<file path="config.mk">
export PLATFORM = asap7
export DESIGN_NAME = vc_buffer_bank
export DESIGN_NICKNAME = d
export VERILOG_FILES = /design/src/rtl/ravenoc_pkg.sv /design/src/rtl/fifo.sv /design/src/rtl/vc_rr_arbiter.sv /design/src/rtl/vc_buffer_bank.sv
export SDC_FILE = /design/constraint.sdc
export NUM_CORES = 1
export LEC_CHECK = 0
export BUFFER_PORTS_ARGS = -buffer_cell BUFx2_ASAP7_75t_R
export CAP_MARGIN = 20
export CORE_ASPECT_RATIO = 0.8
export CORE_MARGIN = 2.5
export CORE_UTILIZATION = 39
export CORNER = TC
export DETAILED_ROUTE_END_ITERATION = 10
export PLACE_DENSITY_LB_ADDON = 0.3
export SETUP_SLACK_MARGIN = 30.0
export SLEW_MARGIN = 5
export SYNTH_ARGS = -nofsm -noshare
export SYNTH_HDL_FRONTEND = slang
export SYNTH_SLANG_ARGS = --single-unit
</file>
<file path="constraint.sdc">
# times in ps, capacitances in fF
create_clock -name clk -period 1000 [get_ports clk]
set_clock_uncertainty 20 [all_clocks]
set_input_delay 300 -clock clk [delete_from_list [all_inputs] [get_ports clk]]
set_output_delay 300 -clock clk [all_outputs]
set_load 0.5 [all_outputs]
</file>
<file path="src/rtl/ravenoc_pkg.sv">
// Shared NoC flit definitions: flit layout, flit types, sizing constants and arbiter states.
// Decode helpers keep the field extraction in one place for every consumer of raw flit words.
package ravenoc_pkg;

  localparam int FLIT_WIDTH = 34;
  localparam int FLIT_BUFF  = 4;
  localparam int PKT_SIZE_W = 8;
  localparam logic [PKT_SIZE_W-1:0] MIN_SIZE_FLIT = 8'd1;

  typedef enum logic [1:0] {
    HEAD_FLIT = 2'b00,
    BODY_FLIT = 2'b01,
    TAIL_FLIT = 2'b10
  } flit_type_t;

  typedef enum logic {
    ARB_IDLE   = 1'b0,
    ARB_LOCKED = 1'b1
  } arb_state_t;

  // pkt_size counts every flit of the packet, head included
  typedef struct packed {
    flit_type_t                           type_f;
    logic [PKT_SIZE_W-1:0]                pkt_size;
    logic [FLIT_WIDTH-PKT_SIZE_W-3:0]     payload;
  } s_flit_head_data_t;

  function automatic flit_type_t flit_type(input logic [FLIT_WIDTH-1:0] f);
    s_flit_head_data_t h;
    h = s_flit_head_data_t'(f);
    return h.type_f;
  endfunction

  function automatic logic flit_is_multi_head(input logic [FLIT_WIDTH-1:0] f);
    s_flit_head_data_t h;
    h = s_flit_head_data_t'(f);
    return (h.type_f == HEAD_FLIT) && (h.pkt_size != MIN_SIZE_FLIT);
  endfunction

endpackage

</file>
<file path="src/rtl/fifo.sv">
// Generic synchronous FIFO, SLOTS a power of two; head word visible one cycle after its write.
// Writes while full and reads while empty are ignored; no write-through when full.
module fifo #(
  parameter int SLOTS = 4,
  parameter int WIDTH = 8
) (
  input  logic             clk,
  input  logic             arst,
  input  logic             write_i,
  input  logic             read_i,
  input  logic [WIDTH-1:0] data_i,
  output logic [WIDTH-1:0] data_o,
  output logic             full_o,
  output logic             empty_o
);

  localparam int PTR_W = $clog2(SLOTS);

  logic [WIDTH-1:0] mem_q [SLOTS];
  logic [PTR_W:0]   wr_ptr_q, wr_ptr_d;
  logic [PTR_W:0]   rd_ptr_q, rd_ptr_d;
  logic             do_wr, do_rd;

  // Extra pointer bit distinguishes full from empty when the indices match
  assign full_o  = (wr_ptr_q[PTR_W] != rd_ptr_q[PTR_W]) &&
                   (wr_ptr_q[PTR_W-1:0] == rd_ptr_q[PTR_W-1:0]);
  assign empty_o = (wr_ptr_q == rd_ptr_q);
  assign do_wr   = write_i && !full_o;
  assign do_rd   = read_i && !empty_o;
  assign data_o  = mem_q[rd_ptr_q[PTR_W-1:0]];

  always_comb begin
    wr_ptr_d = wr_ptr_q;
    rd_ptr_d = rd_ptr_q;
    if (do_wr) wr_ptr_d = wr_ptr_q + (PTR_W+1)'(1);
    if (do_rd) rd_ptr_d = rd_ptr_q + (PTR_W+1)'(1);
  end

  always_ff @(posedge clk or posedge arst) begin
    if (arst) begin
      wr_ptr_q <= '0;
      rd_ptr_q <= '0;
    end else begin
      wr_ptr_q <= wr_ptr_d;
      rd_ptr_q <= rd_ptr_d;
    end
  end

  always_ff @(posedge clk) begin
    if (do_wr) mem_q[wr_ptr_q[PTR_W-1:0]] <= data_i;
  end

endmodule

</file>
<file path="src/rtl/vc_rr_arbiter.sv">
// Packet-granular round-robin grant over VC requests; grant is combinational from registered state.
// A presented but unpopped grant is held, and a multi-flit packet keeps the grant until its tail pops.
module vc_rr_arbiter
  import ravenoc_pkg::*;
#(
  parameter  int N_VC   = 2,
  localparam int VC_IDW = $clog2(N_VC > 1 ? N_VC : 2)
) (
  input  logic              clk,
  input  logic              arst,
  input  logic [N_VC-1:0]   req_i,
  input  logic              pop_i,
  input  logic              pop_multi_head_i,
  input  logic              pop_tail_i,
  output logic              gnt_vld_o,
  output logic [VC_IDW-1:0] gnt_o
);

  localparam logic [0:0] S_IDLE   = ARB_IDLE;
  localparam logic [0:0] S_LOCKED = ARB_LOCKED;

  logic [0:0]        state_q, state_d;
  logic [VC_IDW-1:0] ptr_q, ptr_d;
  logic [VC_IDW-1:0] lock_vc_q, lock_vc_d;
  logic              hold_q, hold_d;
  logic [VC_IDW-1:0] hold_vc_q, hold_vc_d;
  logic [VC_IDW-1:0] pick;
  logic              found;
  int                idx;

  function automatic logic [VC_IDW-1:0] next_vc(input logic [VC_IDW-1:0] v);
    return (int'(v) == N_VC - 1) ? '0 : v + VC_IDW'(1);
  endfunction

  always_comb begin
    pick  = ptr_q;
    found = 1'b0;
    idx   = 0;
    for (int i = 0; i < N_VC; i++) begin
      idx = int'(ptr_q) + i;
      if (idx >= N_VC) idx = idx - N_VC;
      if (!found && req_i[idx]) begin
        found = 1'b1;
        pick  = VC_IDW'(idx);
      end
    end
  end

  // A new request ahead of a waiting grant must not steal the output
  always_comb begin
    gnt_o     = pick;
    gnt_vld_o = found;
    if (state_q == S_LOCKED) begin
      gnt_o     = lock_vc_q;
      gnt_vld_o = req_i[lock_vc_q];
    end else if (hold_q) begin
      gnt_o     = hold_vc_q;
      gnt_vld_o = 1'b1;
    end
  end

  always_comb begin
    state_d   = state_q;
    ptr_d     = ptr_q;
    lock_vc_d = lock_vc_q;
    hold_d    = (state_q == S_IDLE) && gnt_vld_o && !pop_i;
    hold_vc_d = gnt_o;
    if (gnt_vld_o && pop_i) begin
      if (state_q == S_IDLE) begin
        if (pop_multi_head_i) begin
          state_d   = S_LOCKED;
          lock_vc_d = gnt_o;
        end else begin
          ptr_d = next_vc(gnt_o);
        end
      end else if (pop_tail_i) begin
        state_d = S_IDLE;
        ptr_d   = next_vc(lock_vc_q);
      end
    end
  end

  always_ff @(posedge clk or posedge arst) begin
    if (arst) begin
      state_q   <= S_IDLE;
      ptr_q     <= '0;
      lock_vc_q <= '0;
      hold_q    <= 1'b0;
      hold_vc_q <= '0;
    end else begin
      state_q   <= state_d;
      ptr_q     <= ptr_d;
      lock_vc_q <= lock_vc_d;
      hold_q    <= hold_d;
      hold_vc_q <= hold_vc_d;
    end
  end

endmodule

</file>
<file path="src/rtl/vc_buffer_bank.sv">
// Router input-port buffer: per-VC flit FIFOs with wormhole write locks, merged by a packet-granular RR arbiter.
// Flits reach fdata_o one cycle after write at the earliest; VC_BUFFER_OCCUPANCY_EN adds per-VC counts on vc_occ_o.
module vc_buffer_bank
  import ravenoc_pkg::*;
#(
  parameter  int N_VC       = 2,
  parameter  int BUFF_DEPTH = FLIT_BUFF,
  parameter  int FLIT_W     = FLIT_WIDTH,
  localparam int VC_IDW     = $clog2(N_VC > 1 ? N_VC : 2),
  localparam int OCC_W      = $clog2(BUFF_DEPTH + 1)
) (
  input  logic                   clk,
  input  logic                   arst,
  input  logic [FLIT_W-1:0]      fdata_i,
  input  logic [VC_IDW-1:0]      vc_id_i,
  input  logic                   valid_i,
  output logic                   ready_o,
  output logic [FLIT_W-1:0]      fdata_o,
  output logic [VC_IDW-1:0]      vc_id_o,
  output logic                   valid_o,
  input  logic                   ready_i,
`ifdef VC_BUFFER_OCCUPANCY_EN
  output logic [N_VC*OCC_W-1:0]  vc_occ_o,
`endif
  output logic [N_VC-1:0]        vc_full_o
);

  logic [N_VC-1:0]   full, empty;
  logic [N_VC-1:0]   wlock_q, wlock_d;
  logic [N_VC-1:0]   wr_vec, pop_vec;
  logic [FLIT_W-1:0] vc_dat [N_VC];
  logic [FLIT_W-1:0] head_dat;
  logic              sel_full, sel_wlock;
  logic              wr_en, pop, gnt_vld;
  logic [VC_IDW-1:0] grant;
  flit_type_t        in_type;
  logic              in_multi;
  logic              out_multi, out_tail;

  assign in_type  = flit_type(fdata_i[FLIT_WIDTH-1:0]);
  assign in_multi = flit_is_multi_head(fdata_i[FLIT_WIDTH-1:0]);

  // Out-of-range VC ids fall through to the "full" default and are never accepted
  always_comb begin
    sel_full  = 1'b1;
    sel_wlock = 1'b0;
    for (int v = 0; v < N_VC; v++) begin
      if (vc_id_i == VC_IDW'(v)) begin
        sel_full  = full[v];
        sel_wlock = wlock_q[v];
      end
    end
  end

  assign ready_o = !sel_full && ((in_type != HEAD_FLIT) || !sel_wlock);
  assign wr_en   = valid_i && ready_o;
  assign pop     = gnt_vld && ready_i;

  always_comb begin
    wlock_d = wlock_q;
    wr_vec  = '0;
    pop_vec = '0;
    for (int v = 0; v < N_VC; v++) begin
      wr_vec[v]  = wr_en && (vc_id_i == VC_IDW'(v));
      pop_vec[v] = pop && (grant == VC_IDW'(v));
      if (wr_vec[v]) begin
        if (in_type == HEAD_FLIT && in_multi) wlock_d[v] = 1'b1;
        else if (in_type == TAIL_FLIT)        wlock_d[v] = 1'b0;
      end
    end
  end

  always_ff @(posedge clk or posedge arst) begin
    if (arst) wlock_q <= '0;
    else      wlock_q <= wlock_d;
  end

  for (genvar v = 0; v < N_VC; v++) begin : g_vc
    fifo #(
      .SLOTS (BUFF_DEPTH),
      .WIDTH (FLIT_W)
    ) u_fifo (
      .clk     (clk),
      .arst    (arst),
      .write_i (wr_vec[v]),
      .read_i  (pop_vec[v]),
      .data_i  (fdata_i),
      .data_o  (vc_dat[v]),
      .full_o  (full[v]),
      .empty_o (empty[v])
    );
  end

  assign head_dat  = vc_dat[grant];
  assign out_multi = flit_is_multi_head(head_dat[FLIT_WIDTH-1:0]);
  assign out_tail  = (flit_type(head_dat[FLIT_WIDTH-1:0]) == TAIL_FLIT);

  vc_rr_arbiter #(
    .N_VC (N_VC)
  ) u_arb (
    .clk              (clk),
    .arst             (arst),
    .req_i            (~empty),
    .pop_i            (pop),
    .pop_multi_head_i (out_multi),
    .pop_tail_i       (out_tail),
    .gnt_vld_o        (gnt_vld),
    .gnt_o            (grant)
  );

  // Storage is not reset, so the data path is masked while nothing is offered
  assign valid_o   = gnt_vld;
  assign fdata_o   = gnt_vld ? head_dat : '0;
  assign vc_id_o   = grant;
  assign vc_full_o = full;

`ifdef VC_BUFFER_OCCUPANCY_EN
  logic [OCC_W-1:0] occ_q [N_VC];
  logic [OCC_W-1:0] occ_d [N_VC];

  always_comb begin
    for (int v = 0; v < N_VC; v++) begin
      occ_d[v] = occ_q[v];
      if (wr_vec[v] && !pop_vec[v])      occ_d[v] = occ_q[v] + OCC_W'(1);
      else if (!wr_vec[v] && pop_vec[v]) occ_d[v] = occ_q[v] - OCC_W'(1);
    end
  end

  always_ff @(posedge clk or posedge arst) begin
    if (arst) begin
      for (int v = 0; v < N_VC; v++) occ_q[v] <= '0;
    end else begin
      for (int v = 0; v < N_VC; v++) occ_q[v] <= occ_d[v];
    end
  end

  for (genvar v = 0; v < N_VC; v++) begin : g_occ
    assign vc_occ_o[v*OCC_W +: OCC_W] = occ_q[v];
  end
`endif

`ifndef NO_ASSERTIONS
  a_no_overflow: assert property (@(posedge clk) disable iff (arst)
    (wr_vec & full) == '0);
  a_no_underflow: assert property (@(posedge clk) disable iff (arst)
    (pop_vec & empty) == '0);
  a_body_needs_lock: assert property (@(posedge clk) disable iff (arst)
    (wr_en && in_type != HEAD_FLIT) |-> sel_wlock);
  a_head_unlocked: assert property (@(posedge clk) disable iff (arst)
    (wr_en && in_type == HEAD_FLIT) |-> !sel_wlock);
  a_out_stable: assert property (@(posedge clk) disable iff (arst)
    (valid_o && !ready_i) |=> (valid_o && $stable(fdata_o) && $stable(vc_id_o)));
`endif

endmodule
</file>
* Yosys cells after proc, flatten, opt, wreduce, memory -nomap -nowiden *
Memory sizes are Yosys's and may differ from the RTL's.
Index checks and enable logic that the tools add are counted.

cells by class
  magnitude comparators = 6
  bitwise operators = 5
  multiplexer cells = 38
  reduce and logical (&&, ||, !) cells = 37
  equal/unequal tests = 12
  add/sub/neg operators = 9

operators with widths
  cell                                                                    number
  34-bit 2-to-1 mux                                                       4
  32-bit by 3-bit < comparator with 1-bit output, second input constant   2
  32-bit 2-to-1 mux                                                       2
  32-bit by 3-bit >= comparator with 1-bit output, second input constant  1
  1-bit 2-to-1 mux                                                        32
  32-bit by 3-bit subtractor with 32-bit output, second input constant    1
  1-bit logical AND                                                       20
  8-bit by 1-bit != test with 1-bit output, second input constant         2
  3-bit by 1-bit adder with 3-bit output, second input constant           4
  1-bit zero test                                                         8
  3-bit == test                                                           2
  3-bit AND reduction                                                     2
  2-bit == test                                                           2
  2-bit == test, second input constant                                    2
  2-bit zero test                                                         2
  2-bit AND reduction                                                     2
  2-bit nonzero test                                                      2
  1-bit inverter                                                          3
  1-bit by 2-bit subtractor with 3-bit output, second input constant      1
  1-bit adder, second input constant                                      2
  1-bit by 1-bit adder with 2-bit output, second input constant           1
  1-bit by 2-bit >= comparator with 1-bit output, second input constant   1
  2-bit >= comparator, second input constant                              1
  1-bit by 2-bit < comparator with 1-bit output, second input constant    1
  other kinds (6)                                                         7

storage, ports and cells
  bits in writable memories = 272
  flip-flop bits (word level) = 19
  memories = 2
  logic and storage cells = 120
  input bits = 39
  output and inout bits = 39

memory list
  memory                depth  bits a word  rd ports  clocked after memory_dff  wr ports  RTL line    RTL
  g_vc[0].u_fifo.mem_q  4      34           1         0                         1         fifo.sv:19  logic [WIDTH-1:0] mem_q [SLOTS];
  g_vc[1].u_fifo.mem_q  4      34           1         0                         1         fifo.sv:19

* Depth between registers and ports, before layout *
Gate-level depths: netlist (run 1).

  depth after elaboration = 19
  gate-level depth with buffers = 11
  mapped depth without buffers = 8

* Hierarchy *
A second synthesis (run 1) with hierarchy kept.

unflattened totals
  cell total of the unflattened synthesis = 1758
  area, all modules = 212.606 um2

modules (own cells, without submodules)
  module          area an instance (um2)  cells each  instances  sequential area each (um2)
  fifo            97.030                  783         2          41.932
  vc_buffer_bank  14.084                  158         1          0.758
  vc_rr_arbiter   4.461                   34          1          1.895

* Worst setup path before layout (run 1) *
No wires, ideal clock.

  kind = in2out
  start = in fdata_i[32]
  end = out ready_o
  required time = 680.0 ps
  arrival = 395.2 ps
  path slack = 284.8 ps
  stages on the path = 4
  path buffers = 1
  cells stage by stage = BUFx2 OR3x1 AND3x1 AO21x1

between the ends
  longest elaborated chain between the ends = 3

ends and longest elaborated chain
  what                RTL line              RTL
  start, declared     vc_buffer_bank.sv:14  input logic [FLIT_W-1:0] fdata_i,
  2-bit nonzero test  vc_buffer_bank.sv:55  assign ready_o = !sel_full && ((in_type != HEAD_FLIT) || !sel_wlock);
  1-bit logical OR    vc_buffer_bank.sv:55
  1-bit logical AND   vc_buffer_bank.sv:55
  end, declared       vc_buffer_bank.sv:17  output logic ready_o,

Every way passes these cells.

* Worst setup path after layout (run 1) *
  start = reg g_vc[1].u_fifo.rd_ptr_q[0]
  end = out fdata_o[30]

between the ends
  longest elaborated chain between the ends = 16
  elaborated cells on any way between the ends = 26
  classes of those cells = 1 x eq/ne; 20 x mux; 2 x bitwise; 2 x reduce/logical; 1 x memory

ends and longest elaborated chain
  what                                                    RTL line               RTL
  start, declared                                         fifo.sv:21             logic [PTR_W:0] rd_ptr_q, rd_ptr_d;
  start signal, assigned                                  fifo.sv:45             rd_ptr_q <= rd_ptr_d;
  3-bit == test                                           fifo.sv:27             assign empty_o = (wr_ptr_q == rd_ptr_q);
  2-bit inverter                                          vc_buffer_bank.sv:103  .req_i (~empty),
  1-bit 2-to-1 mux (implied by the code) (3 in a row)     vc_rr_arbiter.sv:42    if (!found && req_i[idx]) begin
  1-bit 2-to-1 mux                                        vc_rr_arbiter.sv:42
  1-bit zero test                                         vc_rr_arbiter.sv:42
  1-bit logical AND                                       vc_rr_arbiter.sv:42
  1-bit 2-to-1 mux                                        vc_rr_arbiter.sv:42
  1-bit 2-to-1 mux                                        vc_rr_arbiter.sv:56    end else if (hold_q) begin
  1-bit 2-to-1 mux                                        vc_rr_arbiter.sv:53    if (state_q == S_LOCKED) begin
  1-bit inverter with 2-bit output (implied by the code)  vc_buffer_bank.sv:94   assign head_dat = vc_dat[grant];
  34-bit 2-to-1 mux (implied by the code) (3 in a row)    vc_buffer_bank.sv:94
  34-bit 2-to-1 mux *                                     vc_buffer_bank.sv:113  assign fdata_o = gnt_vld ? head_dat : '0;
  end, declared                                           vc_buffer_bank.sv:18   output logic [FLIT_W-1:0] fdata_o,

Mark *: on every way between the ends. The rest lies on a longest branch, timed or not. The select of a mux whose other input is x is not followed.

==> parameters.txt, run 1 <==
Parameter                              Value

Place
  Cell area after placement ... 204 um^2
  Port Buf Inserts ... 77
  Half-perimeter wire length after detailed placement ... 2590 um
  Worst slack at placement ... 237 ps
  Cell count after placement ... 1736
  RD Place Congestion ... 0.527

Finish
  Number of antenna cells inserted ... 0
  Number of inserted filler cells in the final layout ... 2515
  Final-stage net count ... 1608
  Share of layout cells above drive strength 1 ... 24.6%
  Non-filler instance count after layout ... 1765
  Final Util ... 41.5%
  Post-layout instance area ... 210 um^2
  Sequential cell area ... 86.5 um^2
  Area of the multi-input gates ... 97.7 um^2
  Area growth from synthesis to layout ... 4.44%

Die
  Number of placed I/O pins ... 78
  Die W ... 30.4 um
  Area of the core ... 506 um^2
  Overall die area ... 770 um^2
  Die span in y ... 25.3 um
  Initial core utilization ... 39.8%
  Placement Rows ... 74

Worst setup path
  Biggest fanout along the worst timing path ... 40
  Element type at the critical path end ... output pin
  CP Launch Type ... flop
  Reg2reg setup slack ... 456 ps
  Largest stage delay on the critical path ... 120 ps
  Critical path start-end classification ... flop to output pin
  Worst EP required ... 680 ps
  Combined buffer and inverter count along the critical path ... 2
  R2r endpoint ... u_arb.ptr_q
  CP cell instances ... XNOR2x1 > AND5x1 > AO221x2 > INVx3 > OR2x2 > OA211x2 > BUFx2
  Crit path max-delay family ... flip-flops
  Critical-path top delay cell ... DFFASRHQNx1_ASAP7_75t_R
  CP Data Arrival Time ... 550 ps
  Worst reg2reg path startpoint ... g_vc[1].u_fifo.rd_ptr_q[0]
  R2R depth ... 8

Detailed routing
  Post-detailed-route wirelength per cell ... 2.33 um
  Overall routed net length ... 4120 um
  Initial DRC Count ... 356
  Detailed-router iteration count before antenna repair ... 4
  Vias after detailed routing ... 13100
  Via count normalized by instance count ... 7.41
  Count of nets left with antenna violations after detail routing ... 0
  Remaining DRCs ... 0

Timing
  Count of final hold-check violations ... 0
  Worst Hold Margin ... 44.9 ps
  Minimum period implied by the final worst setup slack ... 870 ps
  Worst-case setup margin in the final layout ... 130 ps
  Worst-margin pin slew ... 298 ps
  Max frequency ... 1150 MHz
  Count of final setup violators ... 0
  Setup repair after global routing missed its margin ... false
  Max-slew violation count ... 0
  Total negative setup slack ... 0 ps
  Part of the cycle the worst path needs ... 87.0%
  Headroom to the max-slew limit ... 6.95%

Global route
  Vias in the first global route ... 11400
  Maximum number of pins on one net before global-route repair ... 140
  Final global-route overflow total ... 0
  Total routing resource utilization after global routing ... 6.24%
  Global-route wire length before repair ... 6320 um

Synth
  Number of cells produced by synthesis ... 1574
  Netlist area before placement ... 201 um^2
  Distinct cells, synth ... 38
  Post-synthesis share of cell area spent on full adders, half adders and majority gates ... 0%
  Fraction of synthesized cell area taken by the top area cell type ... 39.4%
  Async set or reset register ratio after synthesis ... 6.53%
  Sequential element share of the synthesized area ... 43.0%
  Cells taking the most area after synthesis ... DFFHQNx1_ASAP7_75t_R 39%, AO21x1_ASAP7_75t_R 12%, NOR2x1_ASAP7_75t_R 9.7%, OA211x2_ASAP7_75t_R 7.7%, NAND2x1_ASAP7_75t_R 7.0%
  Most common cell in the netlist ... DFFHQNx1_ASAP7_75t_R
  Count of synthesis-stage warnings from yosys ... 1
  Cell accounting for the most synthesized area ... DFFHQNx1_ASAP7_75t_R
  Share of the synthesized area in compound gates (AO/OA/AOI/OAI) ... 25.2%
  XOR/XNOR Fraction of Synth Area ... 1.54%
  Most frequently used flop master after synthesis ... DFFHQNx1_ASAP7_75t_R
  Most common library cells after synthesis ... 272 x DFFHQNx1_ASAP7_75t_R, 267 x AO21x1_ASAP7_75t_R, 223 x NOR2x1_ASAP7_75t_R, 161 x NAND2x1_ASAP7_75t_R, 132 x OA211x2_ASAP7_75t_R
  Yosys reg bits ... 291
  Main combinational cell family by area after synthesis ... compound AO/OA/AOI/OAI gates
  Simple-gate area share of the yosys netlist ... 21.8%
  Average cell area after synthesis ... 0.128 um^2

Run
  # Max-Cap Violations ... 0

Hold path
  Worst Hold Class ... flop to flop
  Hold Path Depth ... 2
  Hold path start ... g_vc[0].u_fifo.mem_q[3][29]
  Worst hold path endpoint ... g_vc[0].u_fifo.mem_q[3][29]

Clock network
  Clock root buffer ... BUFx8_ASAP7_75t_R
  Clock transition at the registers of the reported paths ... 19 ps
  Hold-fix buffer count after cts ... 0
  CTS max path bufs ... 3
  Clock latency on the worst-skew pair ... 86 ps
  Count of buffers added by post-CTS timing repair for setup ... 0
  Number of buffers created by CTS ... 17
  Sinks on the clock net ... 291
  Post-cts resize count ... 0
  CTS tree ... done
  Total number of H-tree levels ... 1

Outcome
  Run status ... finished clean

Power
  Peak supply drop ... 0.00337 V
  Overall Power ... 2.14 mW
  Total leakage power ... 160 nW
  Power density over cell area ... 10200 nW/um^2
layout make-up:
type | instances | share of cell area (%)
clock buffers | 25 | 2.93
multi-input cells | 1018 | 46.5
repair buffers | 94 | 3.57
clock inverters | 4 | 0.180
inverters | 128 | 2.70
flip-flops and latches | 291 | 41.2
tie cells | 19 | 0.395
well taps | 186 | 2.58
how the worst max path moves through the flow:
stage                                from     endpoint  slack (ps)  cells past startpoint
2_1_floorplan                 fdata_i[32]      ready_o         285                      4
3_3_place_gp   g_vc[1].u_fifo.rd_ptr_q[0]  fdata_o[28]         238                      7
3_5_place_dp   g_vc[1].u_fifo.rd_ptr_q[0]  fdata_o[30]         237                      7
4_1_cts        g_vc[1].u_fifo.rd_ptr_q[0]  fdata_o[30]         140                      7
5_1_grt        g_vc[1].u_fifo.rd_ptr_q[0]  fdata_o[29]         116                      7
6_report       g_vc[1].u_fifo.rd_ptr_q[0]  fdata_o[30]         130                      7
worst register-to-register path, stage delays in order (launching register included):
cell and delay, ps:
DFFASRHQNx1_ASAP7_75t_R 120, XNOR2x1_ASAP7_75t_R 50, AND5x1_ASAP7_75t_R 48, AO221x2_ASAP7_75t_R 61, INVx3_ASAP7_75t_R 77, OR5x1_ASAP7_75t_R 68
AO22x2_ASAP7_75t_R 33, AO221x1_ASAP7_75t_R 36, AO22x2_ASAP7_75t_R 27
metal layers:
metal	global-route usage [%]	wire (um)	up-vias
M1	-	-	5176
M2	16.3	1880	7260
M3	11.4	1780	555
M4	1.79	354	80
M5	0.982	101	0
M6	0	0	0
M7	0	0	-
registers in the layout (all words and copies together), names as in the netlist:
| name | flops |
|---|---|
| g_vc.u_fifo.mem_q | 272 |
| g_vc.u_fifo.rd_ptr_q | 6 |
| g_vc.u_fifo.wr_ptr_q | 6 |
| u_arb.hold_q | 1 |
| u_arb.hold_vc_q | 1 |
| u_arb.lock_vc_q | 1 |
| u_arb.ptr_q | 1 |
| u_arb.state_q | 1 |
| wlock_q | 2 |
report_power, final:
| group | leakage, nW | total, mW | internal, mW | switching [mW] |
|---|---|---|---|---|
| clock network | 9.84 | 0.250 | 0.129 | 0.120 |
| registers | 65.8 | 0.810 | 0.670 | 0.140 |
| logic | 84.5 | 1.08 | 0.598 | 0.483 |
| total | 160 | 2.14 | 1.40 | 0.743 |
cell families after synthesis:
logic type / after synthesis
DFF: 291
AOI/OAI and AO/OA: 504
xor gates and xnor gates: 19
and+or+nand+nor: 495
other: 1
buffers and inverters: 264
cells in the final DEF (no fill, tap or decap), types with 2 or more instances in the layout:
cell type,count
AO21x1_ASAP7_75t_R,267
OA21x2_ASAP7_75t_R,61
AND4x1_ASAP7_75t_R,8
XNOR2x1_ASAP7_75t_R,3
AO22x2_ASAP7_75t_R,2
DFFHQNx1_ASAP7_75t_R,272
AND3x1_ASAP7_75t_R,12
NOR2x1_ASAP7_75t_R,223
BUFx10_ASAP7_75t_R,3
NAND2x1_ASAP7_75t_R,161
OAI21x1_ASAP7_75t_R,32
AND2x2_ASAP7_75t_R,4
BUFx6f_ASAP7_75t_R,5
OR2x2_ASAP7_75t_R,40
BUFx4f_ASAP7_75t_R,2
OR3x1_ASAP7_75t_R,33
OA31x2_ASAP7_75t_R,2
DFFASRHQNx1_ASAP7_75t_R,19
INVx2_ASAP7_75t_R,3
OR4x1_ASAP7_75t_R,5
AO31x2_ASAP7_75t_R,2
INVx3_ASAP7_75t_R,2
BUFx8_ASAP7_75t_R,5
OA211x2_ASAP7_75t_R,132
INVx5_ASAP7_75t_R,3
BUFx2_ASAP7_75t_R,79
TIEHIx1_ASAP7_75t_R,19
BUFx16f_ASAP7_75t_R,14
INVx1_ASAP7_75t_R,124
AO32x1_ASAP7_75t_R,2
OR5x1_ASAP7_75t_R,5
XOR2x2_ASAP7_75t_R,8
XNOR2x2_ASAP7_75t_R,7
BUFx3_ASAP7_75t_R,11
No activity file was read; power rests on OpenSTA's default activity.
==> run 2: changes to the inputs <==
Settings changed: CTS_CLUSTER_DIAMETER set to 25, SLEW_MARGIN 5 to 40.
Clock period 1000 ps to 920 ps, I/O delays scaled along.
==> parameters.txt, run 2 (synthesis gave the netlist of run 1 again) <==
Parameter                              Value

Timing
  Headroom to the max-slew limit ... 44.5% (+38 points)
  Max frequency ... 1240 MHz
  Total negative setup slack ... 0 ps (unchanged)
  Count of final setup violators ... 0 (unchanged)
  Setup repair after global routing missed its margin ... false
  Count of final hold-check violations ... 0 (unchanged)
  Max-slew violation count ... 0 (unchanged)
  Part of the cycle the worst path needs ... 87.9%
  Minimum period implied by the final worst setup slack ... 809 ps
  Worst-margin pin slew ... 178 ps (-120 ps)

Hold path
  Worst hold path endpoint ... g_vc[0].u_fifo.mem_q[3][32]
  Worst Hold Class ... flop to flop
  Hold Path Depth ... 2 (unchanged)
  Hold path start ... g_vc[0].u_fifo.mem_q[3][32]

Die
  Area of the core ... 506 um^2 (unchanged)
  Number of placed I/O pins ... 78 (unchanged)
  Placement Rows ... 74 (unchanged)
  Overall die area ... 770 um^2 (unchanged)
  Die W ... 30.4 um (unchanged)
  Die span in y ... 25.3 um (unchanged)
  Initial core utilization ... 39.8% (unchanged)

Outcome
  Run status ... finished clean

Power
  Total leakage power ... 163 nW (+2.1%)
  Power density over cell area ... 11100 nW/um^2 (+8.6%)
  Peak supply drop ... 0.00306 V (-9.1%)
  Overall Power ... 2.34 mW (+9.4%)

Worst setup path
  Worst reg2reg path startpoint ... g_vc[0].u_fifo.wr_ptr_q[0]
  R2R depth ... 8 (unchanged)
  Critical path start-end classification ... flop to output pin
  Reg2reg setup slack ... 409 ps (-47 ps)
  Element type at the critical path end ... output pin
  CP Launch Type ... flop
  R2r endpoint ... u_arb.ptr_q
  CP cell instances ... XNOR2x1 > AND5x1 > AO221x2 > INVx3 > OR2x2 > OA211x2 > BUFx2
  Biggest fanout along the worst timing path ... 40 (unchanged)
  CP startpoint ... g_vc[1].u_fifo.rd_ptr_q[1]
  CP Data Arrival Time ... 513 ps (-37 ps)
  Combined buffer and inverter count along the critical path ... 2 (unchanged)
  Critical-path top delay cell ... DFFASRHQNx1_ASAP7_75t_R
  Crit path max-delay family ... compound AO/OA/AOI/OAI gates
  Worst EP required ... 624 ps (-56 ps)
  Largest stage delay on the critical path ... 85 ps (-35 ps)

Detailed routing
  M3 wirelength from detailed routing ... 1810 um (+1.4%)
  Overall routed net length ... 4170 um (+1.4%)
  Remaining DRCs ... 0 (unchanged)
  Vias after detailed routing ... 13000 (-0.18%)
  Via count normalized by instance count ... 7.36 (-0.63%)
  Count of nets left with antenna violations after detail routing ... 0 (unchanged)
  M4 wire length ... 340 um (-4.0%)
  Initial DRC Count ... 287 (-19%)
  Detailed-router iteration count before antenna repair ... 4 (unchanged)
  Post-detailed-route wirelength per cell ... 2.35 um (+0.95%)
  Wl on M2 ... 1920 um (+2.2%)

Clock network
  CTS max path bufs ... 3 (unchanged)
  Clock transition at the registers of the reported paths ... 18 ps (about the same)
  Clock root buffer ... BUFx8_ASAP7_75t_R
  Number of buffers created by CTS ... 17 (unchanged)
  CTS tree ... done
  Sinks on the clock net ... 291 (unchanged)
  Clock latency on the worst-skew pair ... 88 ps (+2 ps)
  Post-cts resize count ... 0 (unchanged)
  Hold-fix buffer count after cts ... 0 (unchanged)
  Count of buffers added by post-CTS timing repair for setup ... 0 (unchanged)
  Total number of H-tree levels ... 1 (unchanged)

Finish
  Most frequent standard cell in the layout excluding fill and tap cells ... DFFHQNx1_ASAP7_75t_R
  Area of the multi-input gates ... 97.7 um^2 (unchanged)
  Sequential cell area ... 86.5 um^2 (unchanged)
  Share of layout cells above drive strength 1 ... 25.0% (+0.38 points)
  Number of antenna cells inserted ... 0 (unchanged)
  Area growth from synthesis to layout ... 5.22%
  Final-stage net count ... 1615 (+0.44%)
  Post-layout instance area ... 212 um^2 (+0.75%)
  Max reg flops ... 272 (unchanged)
  Number of inserted filler cells in the final layout ... 2516 (+0.040%)
  Most frequent cells in the layout ... 272 x DFFHQNx1_ASAP7_75t_R, 267 x AO21x1_ASAP7_75t_R, 223 x NOR2x1_ASAP7_75t_R

Global route
  Final global-route overflow total ... 0 (unchanged)
  Total routing resource utilization after global routing ... 6.31% (+0.066 points)
  Vias in the first global route ... 11500 (+1.1%)
  Maximum number of pins on one net before global-route repair ... 108 (-23%)
  Global-route wire length before repair ... 6390 um (+1.1%)

Place
  Half-perimeter wire length after detailed placement ... 2670 um (+3.3%)
  RD Place Congestion ... 0.532 (+0.97%)
  Port Buf Inserts ... 77 (unchanged)
  Cell area after placement ... 205 um^2 (+0.64%)

Run
  # Max-Cap Violations ... 0 (unchanged)
run 2: changes by cell type in the layout (fill, tap and decap cells not counted), sizes merged:
cell	before	now
INV	132	135
BUF	119	124
run 2: worst max-delay path by stage:
stage               depth (start not counted)     endpoint
finish                                      7  fdata_o[29]
global route                                7  fdata_o[29]
CTS                                         7  fdata_o[29]
detailed placement                          7  fdata_o[29]
global placement                            7  fdata_o[28]
floorplan                                   4      ready_o
run 2: cell type report:
cell class	instances	area share, %
clock buffer	23	2.89
timing repair buffer	101	4.15
tie	19	0.392
sequential	291	40.9
tap	186	2.56
inverter	128	2.69
clock inverter	7	0.324
multi-input combinational	1018	46.1
run 2: routing by layer:
metal  track usage (%)  share of wire, %  up-vias
M1                   -                 -     5191
M2                16.3                46     7215
M3                11.6                43      557
M4                1.70               8.1       85
M5                1.06               2.6        0
M6                   0                 0        0
M7                   0                 0        -
run 2: per-stage QoR:
step | utilization (%) | cells | hold WS, ps | setup WS [ps]
2_1_floorplan | - | 1592 | 43.3 | 253
3_3_place_gp | 40.3 | 1738 | 44.6 | 209
3_5_place_dp | 40.5 | 1743 | 44.7 | 207
4_1_cts | 41.8 | 1773 | 45.2 | 108
5_1_grt | 41.8 | 1773 | 46.4 | 94.6
6_report | 41.8 | 1773 | 45.2 | 111
run 2: power by group:
group	total, mW	switching (mW)	internal, mW
Clock	0.279	0.135	0.144
Sequential	0.878	0.150	0.728
Combinational	1.19	0.531	0.654
Total	2.34	0.816	1.53
run 2: worst min-delay path, delay by kind of cell, from the launching register on:
kind	cells	cell delay (ps)
DFF	1	48
AOI/OAI and AO/OA	1	21
buffers and inverters	1	10
==> run 3: changes to the inputs <==
Settings changed: CORE_ASPECT_RATIO 0.8 to 0.5.
==> parameters.txt, run 3 (synthesis gave the netlist of run 1 again) <==
Parameter                              Value

Outcome
  Run status ... finished clean

Clock network
  Clock transition at the registers of the reported paths ... 18 ps (about the same)
  CTS tree ... done
  Sinks on the clock net ... 291 (unchanged)
  Clock root buffer ... BUFx8_ASAP7_75t_R
  Count of buffers added by post-CTS timing repair for setup ... 0 (unchanged)
  CTS max path bufs ... 3 (unchanged)
  Total number of H-tree levels ... 1 (unchanged)
  Post-cts resize count ... 0 (unchanged)
  Hold-fix buffer count after cts ... 0 (unchanged)
  Number of buffers created by CTS ... 16 (-1)
  Clock latency on the worst-skew pair ... 86 ps (-3 ps)

Timing
  Headroom to the max-slew limit ... 38.2% (-6.3 points)
  Max frequency ... 1240 MHz (+0.25%)
  Worst-margin pin slew ... 198 ps (+20.1 ps)
  Total negative setup slack ... 0 ps (unchanged)
  Minimum period implied by the final worst setup slack ... 807 ps (-2.05 ps)
  Setup repair after global routing missed its margin ... false
  Count of final setup violators ... 0 (unchanged)
  Max-slew violation count ... 0 (unchanged)
  Count of final hold-check violations ... 0 (unchanged)
  Worst Hold Margin ... 44.9 ps (-0.365 ps)
  Part of the cycle the worst path needs ... 87.7% (-0.22 points)
  Worst-case setup margin in the final layout ... 113 ps (+2.05 ps)

Finish
  Max reg flops ... 272 (unchanged)
  Area growth from synthesis to layout ... 4.19%
  Share of layout cells above drive strength 1 ... 24.9% (-0.095 points)
  Non-filler instance count after layout ... 1731 (-2.4%)
  Final Util ... 41.7% (-0.10 points)
  Most frequent cells in the layout ... 272 x DFFHQNx1_ASAP7_75t_R, 267 x AO21x1_ASAP7_75t_R, 223 x NOR2x1_ASAP7_75t_R
  Final-stage net count ... 1615 (unchanged)
  Most frequent standard cell in the layout excluding fill and tap cells ... DFFHQNx1_ASAP7_75t_R
  Post-layout instance area ... 210 um^2 (-0.98%)
  Number of antenna cells inserted ... 0 (unchanged)

Die
  Area of the core ... 502 um^2 (-0.73%)
  Initial core utilization ... 40.1% (+0.29 points)
  Placement Rows ... 58 (-22%)
  Overall die area ... 782 um^2 (+1.6%)
  Die W ... 37.1 um (+22%)
  Die span in y ... 21.1 um (-17%)
  Number of placed I/O pins ... 78 (unchanged)

Worst setup path
  CP Launch Type ... flop
  CP cell instances ... XNOR2x1 > AND5x1 > AO221x2 > INVx3 > OR2x2 > OA211x2 > BUFx2
  Critical path start-end classification ... flop to output pin
  Element type at the critical path end ... output pin
  Critical-path top delay cell ... DFFASRHQNx1_ASAP7_75t_R
  Crit path max-delay family ... compound AO/OA/AOI/OAI gates
  CP Data Arrival Time ... 511 ps (-2 ps)
  Worst EP required ... 624 ps (about the same)
  Biggest fanout along the worst timing path ... 40 (unchanged)
  Largest stage delay on the critical path ... 86 ps (about the same)
  Combined buffer and inverter count along the critical path ... 2 (unchanged)

Power
  Overall Power ... 2.32 mW (-1.1%)
  Total leakage power ... 161 nW (-1.5%)
  Peak supply drop ... 0.00390 V (+27%)
  Power density over cell area ... 11000 nW/um^2 (-0.17%)

Place
  Cell area after placement ... 203 um^2 (-1.1%)
  Port Buf Inserts ... 77 (unchanged)
  Cell count after placement ... 1702 (-2.4%)
  Half-perimeter wire length after detailed placement ... 2550 um (-4.4%)
  RD Place Congestion ... 0.526 (-1.0%)
  Worst slack at placement ... 202 ps (-4.64 ps)

Global route
  Global-route wire length before repair ... 6150 um (-3.8%)
  Final global-route overflow total ... 0 (unchanged)
  Total routing resource utilization after global routing ... 6.04% (-0.27 points)
  Maximum number of pins on one net before global-route repair ... 140 (+30%)
  Vias in the first global route ... 11400 (-1.7%)

Detailed routing
  Via count normalized by instance count ... 7.55 (+2.6%)
  Remaining DRCs ... 0 (unchanged)
  Post-detailed-route wirelength per cell ... 2.34 um (-0.54%)
  Overall routed net length ... 4050 um (-2.9%)
  Initial DRC Count ... 284 (-1.0%)
  Detailed-router iteration count before antenna repair ... 4 (unchanged)
  Vias after detailed routing ... 13100 (+0.16%)
  Count of nets left with antenna violations after detail routing ... 0 (unchanged)

Run
  # Max-Cap Violations ... 0 (unchanged)

Hold path
  Worst Hold Class ... flop to flop
run 3: report_power, final:
group / total (mW) / switching (mW) / leakage [nW] / internal [mW]
Clock: 0.260 / 0.130 / 9.09 / 0.130
Sequential: 0.876 / 0.148 / 65.8 / 0.728
Combinational: 1.18 / 0.521 / 86.2 / 0.659
Total: 2.32 / 0.799 / 161 / 1.52
run 3: layout make-up:
type / instances / area (um^2)
Multi-Input combinational cell: 1018 / 97.7
Tie cell: 19 / 0.831
Fill cell: 2555 / 293
Inverter: 128 / 5.67
Clock inverter: 4 / 0.321
Clock buffer: 23 / 5.72
Sequential cell: 291 / 86.5
Timing Repair Buffer: 102 / 8.68
Tap cell: 146 / 4.26
run 3: path summary, 6_finish.rpt:
check	from	endpoint	slack [ps]	cells after the start
min in group asynchronous	arst	g_vc[0].u_fifo.rd_ptr_q[2]	211	2
max in group asynchronous	arst	g_vc[1].u_fifo.wr_ptr_q[1]	635	2
setup / recovery	g_vc[1].u_fifo.wr_ptr_q[0]	fdata_o[30]	113	7
hold / removal	g_vc[0].u_fifo.mem_q[3][26]	g_vc[0].u_fifo.mem_q[3][26]	45	2
setup reg to reg	g_vc[1].u_fifo.wr_ptr_q[0]	u_arb.ptr_q	400	8
hold reg to reg	g_vc[0].u_fifo.mem_q[3][26]	g_vc[0].u_fifo.mem_q[3][26]	45	2
run 3: per-layer routing:
layer,wire (um),global-route usage [%]
M7,0,0
M6,0,0
M5,145,1.29
M4,223,0.965
M3,1920,12.2
M2,1770,14.7
run 3: worst min-delay path, delay by kind of cell (launching register included):
kind                   cells  cell delay [ps]
buffers and inverters      1               10
AO/OA/AOI/OAI              1               21
flip-flops                 1               49
